--- config.mk ---
export PLATFORM = ihp-sg13g2
export DESIGN_NAME = fir_macc_sequencer
export DESIGN_NICKNAME = d
export VERILOG_FILES = /design/src/rtl/fir_macc_sequencer.sv
export SDC_FILE = /design/constraint.sdc
export NUM_CORES = 1
export LEC_CHECK = 0
export BUFFER_PORTS_ARGS = -buffer_cell sg13g2_buf_2
export CAP_MARGIN = 20
export CORE_MARGIN = 20
export CORE_UTILIZATION = 50
export CTS_BUF_LIST = sg13g2_buf_8
export DETAILED_ROUTE_END_ITERATION = 7
export PLACE_DENSITY = 0.73
export SLEW_MARGIN = 10
export SYNTH_ARGS = -nofsm -noshare
export SYNTH_HDL_FRONTEND = slang
export SYNTH_SLANG_ARGS = --single-unit
--- constraint.sdc ---
create_clock -name clk -period 2.4 [get_ports clk]
set_input_delay 0.12 -clock clk [delete_from_list [all_inputs] [get_ports clk]]
set_output_delay 0.12 -clock clk [all_outputs]
set_load 0.02 [all_outputs]
--- src/rtl/fir_macc_sequencer.sv ---
// FIR sequencer that streams delay-line samples and coefficients into an external
// registered-input MAC, then rounds, saturates and hands off one result per sample.
module fir_macc_sequencer #(
   parameter int NTAPS = 8,
   parameter int SHIFT = 15
) (
   input  logic                     clk,
   input  logic                     rst_n,
   input  logic                     in_valid,
   output logic                     in_ready,
   input  logic [15:0]              in_data,
   input  logic                     coef_we,
   input  logic [$clog2(NTAPS)-1:0] coef_addr,
   input  logic [15:0]              coef_data,
   output logic                     mac_clr,
   output logic [15:0]              mac_a,
   output logic [15:0]              mac_b,
   input  logic [47:0]              mac_acc,
   output logic                     out_valid,
   input  logic                     out_ready,
   output logic [15:0]              out_data
);

   // state | meaning
   // IDLE  | waiting for a sample; coefficient writes allowed
   // CLEAR | one cycle of mac_clr to zero the MAC
   // FEED  | NTAPS cycles of sample/coefficient operands
   // DRAIN | two cycles for the MAC pipeline; result captured in the second
   // OUT   | result offered until out_ready
   typedef enum logic [2:0] {S_IDLE, S_CLEAR, S_FEED, S_DRAIN, S_OUT} state_t;

   localparam int AW = $clog2(NTAPS);
   localparam logic [AW-1:0] FEED_TC_LOAD  = AW'(NTAPS - 1);
   localparam logic [AW-1:0] DRAIN_TC_LOAD = AW'(1);

   state_t         state_q, state_d;
   logic [AW-1:0]  cnt_q, cnt_d;
   logic [AW-1:0]  wr_ptr_q;
   logic [15:0]    out_data_q, out_data_d;
   logic [15:0]    dline_q [NTAPS];
   logic [15:0]    coef_q  [NTAPS];

   logic           accept;
   logic           coef_wr;
   logic [AW-1:0]  rd_idx;
   logic [AW-1:0]  coef_idx;
   logic [48:0]    rnd_sum;
   logic [48:0]    rnd_shr;
   logic [15:0]    sat_val;

   assign accept   = (state_q == S_IDLE) && in_valid;
   assign coef_wr  = (state_q == S_IDLE) && coef_we;

   // Down-counter c = NTAPS-1-k: newest-k == wr_ptr+c and k == ~c (power-of-two NTAPS).
   assign rd_idx   = wr_ptr_q + cnt_q;
   assign coef_idx = ~cnt_q;

   assign rnd_sum  = {1'b0, mac_acc} + (49'd1 << (SHIFT - 1));
   assign rnd_shr  = rnd_sum >> SHIFT;
   assign sat_val  = (|rnd_shr[48:16]) ? 16'hFFFF : rnd_shr[15:0];

   assign in_ready  = (state_q == S_IDLE);
   assign mac_clr   = (state_q == S_CLEAR);
   assign out_valid = (state_q == S_OUT);
   assign out_data  = out_data_q;
   assign mac_a     = (state_q == S_FEED) ? dline_q[rd_idx]  : 16'd0;
   assign mac_b     = (state_q == S_FEED) ? coef_q[coef_idx] : 16'd0;

   always_comb begin
      state_d    = state_q;
      cnt_d      = cnt_q;
      out_data_d = out_data_q;
      case (state_q)
         S_IDLE: begin
            if (accept) state_d = S_CLEAR;
         end
         S_CLEAR: begin
            state_d = S_FEED;
            cnt_d   = FEED_TC_LOAD;
         end
         S_FEED: begin
            if (cnt_q == '0) begin
               state_d = S_DRAIN;
               cnt_d   = DRAIN_TC_LOAD;
            end else begin
               cnt_d = cnt_q - AW'(1);
            end
         end
         S_DRAIN: begin
            if (cnt_q == '0) begin
               state_d    = S_OUT;
               out_data_d = sat_val;
            end else begin
               cnt_d = cnt_q - AW'(1);
            end
         end
         S_OUT: begin
            if (out_ready) state_d = S_IDLE;
         end
         default: state_d = S_IDLE;
      endcase
   end

   always_ff @(posedge clk or negedge rst_n) begin
      if (!rst_n) begin
         state_q    <= S_IDLE;
         cnt_q      <= '0;
         out_data_q <= 16'd0;
      end else begin
         state_q    <= state_d;
         cnt_q      <= cnt_d;
         out_data_q <= out_data_d;
      end
   end

   always_ff @(posedge clk or negedge rst_n) begin
      if (!rst_n) begin
         wr_ptr_q <= '0;
         for (int i = 0; i < NTAPS; i++) begin
            dline_q[i] <= 16'd0;
            coef_q[i]  <= 16'd0;
         end
      end else begin
         if (accept) begin
            dline_q[wr_ptr_q] <= in_data;
            wr_ptr_q          <= wr_ptr_q + AW'(1);
         end
         if (coef_wr) coef_q[coef_addr] <= coef_data;
      end
   end

endmodule

==> results of run 1 <==
## cells in the mapped netlist
master | count | share of area (%)
inv_1 | 25 | 0.56
o21ai_1 | 6 | 0.22
nand4_1 | 12 | 0.54
nor3_2 | 2 | 0.13
nand2_1 | 54 | 1.6
xnor2_1 | 14 | 0.83
a21oi_1 | 35 | 1.3
buf_1 | 51 | 1.5
mux2_1 | 256 | 19
and4_1 | 2 | 0.12
nand3_1 | 10 | 0.37
or2_1 | 4 | 0.15
buf_2 | 20 | 0.75
dfrbpq_1 | 281 | 57
buf_4 | 20 | 1.2
xor2_1 | 10 | 0.60
mux4_1 | 64 | 10
and2_1 | 2 | 0.075
nor3_1 | 5 | 0.19
nand2b_1 | 4 | 0.15
a21o_1 | 1 | 0.052
nor4_1 | 2 | 0.089
nor2b_1 | 20 | 0.75
buf_8 | 8 | 0.78
buf_16 | 1 | 0.19
a22oi_1 | 18 | 0.80
nand3b_1 | 2 | 0.10
a221oi_1 | 2 | 0.12
nor2_2 | 1 | 0.045
and3_1 | 3 | 0.16
nor2_1 | 32 | 0.95
## worst min path at each step
stage,slack [ns],depth (start not counted),start,endpoint
after floorplan,0.20,1,out_ready,state_q[2]
after global placement,0.29,2,out_data[2],out_data[2]
after detailed placement,0.29,2,out_ready,state_q[2]
after CTS,0.04,3,mac_acc[19],out_data[4]
after global routing,0.05,3,mac_acc[20],out_data[5]
final,0.06,3,mac_acc[19],out_data[4]
## flip-flops by register name (all words and copies together), names as in the netlist
signal	cells
wr_ptr_q	3
state_q	3
out_data	16
dline_q	128
coef_q	128
cnt_q	3
## through the flow
stage               instance area (um^2)  cells
finish                             26500   1167
global route                       26500   1167
CTS                                26500   1167
detailed placement                 25400   1115
global placement                   25400   1115
floorplan                          24300    967
## area by class of cell
type	instances	area, um^2	share of cell area [%]
clock buffers	49	1160	4.35
inverters	25	136	0.513
flip-flops and latches	281	13800	51.9
clock inverters	2	23.6	0.0888
multi-input cells	561	9360	35.3
repair buffers	249	2100	7.93
## worst max-delay path, delay by kind of cell, from the launching register on
kind,cells,cell delay (ns)
AND/OR/NAND/NOR,2,0.20
buffers and inverters,2,0.46
XOR/XNOR,1,0.44
flip-flops,1,0.25
AO/OA/AOI/OAI,2,0.19
multiplexers,1,0.28
## logic make-up (layout without fill, tap and decap cells)
group	after synthesis	after routing	share of synthesized area, %
muxes	320	320	29.1
DFF	281	281	56.6
and+or+nand+nor	155	155	5.43
buffers and inverters	125	325	4.98
AOI/OAI and AO/OA	62	62	2.50
xor gates and xnor gates	24	24	1.43
## metal layers
metal | up-vias | GRT usage [%]
Metal5 | - | 0
Metal4 | 3 | 0.101
Metal3 | 100 | 12.4
Metal2 | 3749 | 20.0
Metal1 | 4139 | -
## power groups by stage
stage | combinational, mW | clock [mW] | sequential [mW]
2_1_floorplan | 5.03 | 0 | 9.54
3_3_place_gp | 6.04 | 0 | 9.80
3_5_place_dp | 6.11 | 0 | 9.84
4_1_cts | 6.14 | 2.69 | 9.77
5_1_grt | 6.51 | 2.86 | 9.91
6_report | 6.09 | 2.67 | 9.76
==> metrics.txt, run 1 <==
Worst Skew=0.00601 ns; Net Sw Power=4.13 mW; post-CTS sizing=0; Hold Path Class=in2reg; sequential fraction of the synthesis area=56.6%; CTS root buf=buf_8; CP max-delay cell=xnor2_1; Syn. warnings=1; Clk Latency, worst-skew pair=0.28 ns; io pins=139; Sw Share=22.3%; antenna violations before repair=0; Worst Max-Slew Pin Slew=0.547 ns; leakage=1490 nW; Post-CTS Setup Inserts=0; share of cells above drive strength 1=16.2%; largest net degree at the start of global routing=9; Worst path max stage delay=0.44 ns; htree depth=3; Metal2 Wirelength=23200 um; most frequent cells in the layout=281 x dfrbpq_1, 256 x mux2_1, 130 x buf_2, 112 x buf_1, 64 x mux4_1; Worst EP required=2.28 ns; clock-pin slew on the worst setup and hold paths=0.03 ns; Gate power share=32.9%; Die H=261 um; GPL Wtd Cong=0.501; initial core utilization=51.3%; crit-path cells=nand2_1, a21oi_1, xnor2_1, buf_2, mux4_1, nand2_1, a21oi_1, buf_2; port bufs=124; register share of total power=52.7%; CTS tree=built; post-synth net total=1055; Worst R2R Start=state_q[2]; die width=261 um; fillers=2330; grt ovf=0; final setup vio count=0; max-fanout violation count=0; vias in the first global route=8797; crit share post-route=92.7%; slew margin rel.=78.2%; FF-to-FF setup slack=0.66 ns; Max Used Layer=Metal5; drt pass-1 iters=4; Post-CTS Hold Buffers=1; # DRC=0; WL per Instance=35.6 um; hold slack=0.0645 ns; Worst Setup SP=wr_ptr_q[0]; first-pass GRT wire length=63700 um; drt total wl=41500 um; Core Util, Final=55.9%; Metal4 Routed Length=548 um; setup tns final=0 ns; Core Box Area=0.0475 mm^2; Cell Int Power=14.4 mW; Crit Path Class=reg2out; total chip power=18.5 mW; number of DRC markers in iteration 0=343; critical path arrival=2.10 ns; Slew Limit Fails=0; Final ANT Viol Nets=0; vias=7991; die area=0.0679 mm^2; # rows=57; Final HPWL DP=30700 um; pre-CTS WS=0.474 ns; post-synth cell types=31; pwr/cell area=698 mW/mm^2; reg2reg end=dline_q[23]; Vias/cell=6.85; clock network fraction of total power=14.4%; number of antenna diodes=0; CTS max path bufs=3; CP max FO=8; FMAX=450 MHz; R2R cell count=6; nets=1251; Max-Cap Viols=0; commonest non-fill, non-tap cell in the layout=dfrbpq_1; Tot GR Track Use=7.92%; TritonCTS buffer count=45; min cycle time layout=2.22 ns; Peak VDD IR=15.1 mV; clock sinks=281; Hold Vio Cnt, Final=0; CP startpoint kind=flop; Post-Synthesis Cells=967; Metal3 WL=17800 um; Syn Std Cell Area=0.0243 mm^2; layout overhead on the synthesized area=9.07%; final worst slack=0.176 ns; Seq cells post-synth=281; Setup crit end=mac_a[4]; Mean Syn Cell Area=25.2 um^2; status=finished clean; crit path capture type=output port; Tap Cells=0; RSZ-0062 raised after global routing=false
No activity file was read; power rests on OpenSTA's default activity.
==> inputs of run 2 (changes only) <==
--- a/config.mk
+++ b/config.mk
@@ -12,6 +12,7 @@
 export CTS_BUF_LIST = sg13g2_buf_8
 export DETAILED_ROUTE_END_ITERATION = 7
 export PLACE_DENSITY = 0.73
+export RECOVER_POWER = 25
 export SLEW_MARGIN = 10
 export SYNTH_ARGS = -nofsm -noshare
 export SYNTH_HDL_FRONTEND = slang
==> run 2 against run 1 <==
Net effect: via count stayed put; clock power hardly changed; sequential power hardly changed; final cell count stayed put; setup slack hardly changed; largest power group unchanged; highest routed layer is now Metal4.
==> metrics.txt, run 2 (synthesis gave the netlist of run 1 again) <==
layout overhead on the synthesized area=8.99% (was 9.07%); Tot GR Track Use=7.92% (unchanged); hold endpoint=out_data[4] (unchanged); vias in the first global route=8797 (unchanged); R2R cell count=6 (unchanged); Worst Max-Slew Pin Slew=0.547 ns (about the same); first-pass GRT wire length=63700 um (unchanged); Hold Path Class=in2reg (unchanged); final setup vio count=0 (unchanged); Worst Skew=0.00602 ns (was 0.00601 ns); Vias/cell=6.85 (unchanged); drt total wl=41500 um (about the same); GPL Wtd Cong=0.501 (unchanged); placed instance area=0.0254 mm^2 (unchanged); crit-path cells=nand2_1, a21oi_1, xnor2_1, buf_2, mux4_1, nand2_1, a21oi_1, buf_2 (unchanged); crit share post-route=92.7% (about the same); max-fanout violation count=0 (unchanged); die width=261 um (unchanged); drt pass-1 iters=4 (unchanged); WL per Instance=35.6 um (about the same); fillers=2336 (was 2330); io pins=139 (unchanged); vias=7991 (unchanged); clock-pin slew on the worst setup and hold paths=0.03 ns (about the same); Final ANT Viol Nets=0 (unchanged); CP max FO=8 (unchanged); Worst path max stage delay=0.44 ns (about the same); DP Cell Count=1115 (unchanged); Hold Path Origin=mac_acc[19] (unchanged); share of cells above drive strength 1=15.3% (was 16.2%); CTS max path bufs=3 (unchanged); clock sinks=281 (unchanged); FF-to-FF setup slack=0.66 ns (about the same); Hold Vio Cnt, Final=0 (unchanged); die area=0.0679 mm^2 (unchanged); Die H=261 um (unchanged); # DRC=0 (unchanged); most frequent cells in the layout=281 x dfrbpq_1, 256 x mux2_1, 123 x buf_1, 119 x buf_2, 64 x mux4_1 (was 281 x dfrbpq_1, 256 x mux2_1, 130 x buf_2, 112 x buf_1, 64 x mux4_1); reg2reg end=coef_q[117] (was dline_q[23]); FMAX=450 MHz (about the same); RSZ-0062 raised after global routing=false (unchanged); leakage=1490 nW (about the same); number of antenna diodes=0 (unchanged); Min-Delay Path Depth=3 (unchanged); Post-CTS Setup Inserts=0 (unchanged); nets=1251 (unchanged); Core Box Area=0.0475 mm^2 (unchanged); antenna violations before repair=0 (unchanged); Max-Cap Viols=0 (unchanged); number of DRC markers in iteration 0=391 (was 343); Slew Limit Fails=0 (unchanged); min cycle time layout=2.22 ns (about the same); status=finished clean (unchanged); Tap Cells=0 (unchanged); pwr/cell area=698 mW/mm^2 (about the same); # rows=57 (unchanged); CTS tree=built (unchanged); critical path arrival=2.10 ns (about the same); CP startpoint kind=flop (unchanged); non-filler instance count after layout=1167 (unchanged); htree depth=3 (unchanged); port bufs=124 (unchanged); Worst EP required=2.28 ns (about the same); Crit Path Class=reg2out (unchanged); Design Area, Final=0.0265 mm^2 (about the same); CP max-delay cell=xnor2_1 (unchanged); CTS root buf=buf_8 (unchanged); Clk Latency, worst-skew pair=0.28 ns (about the same); Worst R2R Start=state_q[2] (unchanged); crit path capture type=output port (unchanged); largest net degree at the start of global routing=9 (unchanged); initial core utilization=51.3% (unchanged); Final HPWL DP=30700 um (unchanged); grt ovf=0 (unchanged); commonest non-fill, non-tap cell in the layout=dfrbpq_1 (unchanged); TritonCTS buffer count=45 (unchanged); slew margin rel.=78.2% (about the same); Peak VDD IR=15.1 mV (about the same); setup tns final=0 ns (unchanged)
run 2: final cells by class:
cell class                      instances  area [um^2]  area share (%)
Clock buffer                           49         1160            4.36
Clock inverter                          2         23.6          0.0889
Inverter                               25          136           0.513
Multi-Input combinational cell        561         9360            35.3
Sequential cell                       281        13800            51.9
Timing Repair Buffer                  249         2080            7.86
run 2: stage by stage:
stage,power (mW),hold WS (ns),util (%),setup slack [ns]
3_3_place_gp,15.8,0.287,53.4,0.462
5_1_grt,19.3,0.0497,55.9,0.00602
6_report,18.5,0.0647,55.9,0.176
2_1_floorplan,14.6,0.201,-,1.07
4_1_cts,18.6,0.0411,55.9,0.147
3_5_place_dp,15.9,0.289,53.4,0.474
run 2: power by group:
| part | switching [mW] | internal, mW | total [mW] |
|---|---|---|---|
| clock | 1.15 | 1.51 | 2.66 |
| combinational | 2.29 | 3.80 | 6.10 |
| sequential | 0.685 | 9.07 | 9.76 |
| total | 4.13 | 14.4 | 18.5 |
run 2: worst max-delay path: cells and delay by family (launching register included):
family / cells / cell delay [ns]
mux: 1 / 0.28
simple gates: 2 / 0.20
flops: 1 / 0.25
buf+inv: 2 / 0.46
xor+xnor: 1 / 0.44
compound gates: 2 / 0.19
run 2: worst max path at each step:
stage,startpoint,end,slack (ns),depth (start not counted)
floorplan,cnt_q[0],mac_a[1],1.07,9
global placement,wr_ptr_q[0],mac_a[4],0.46,8
detailed placement,wr_ptr_q[0],mac_a[4],0.47,8
CTS,wr_ptr_q[0],mac_a[4],0.15,8
global route,wr_ptr_q[0],mac_a[4],0.006,8
finish,wr_ptr_q[0],mac_a[4],0.18,8
run 2: layer usage:
layer	share of wire [%]	up-vias	GRT usage [%]	routed length [um]
Metal1	-	4139	-	-
Metal5	0	-	0	0
Metal3	43	92	12.4	17800
Metal4	1.1	0	0.101	451
Metal2	56	3760	20.0	23200
run 2: repair_timing:
action	in CTS	in global routing
gates resized for setup	0	0
hold endpoints to repair	1	0
hold buffers	1	0
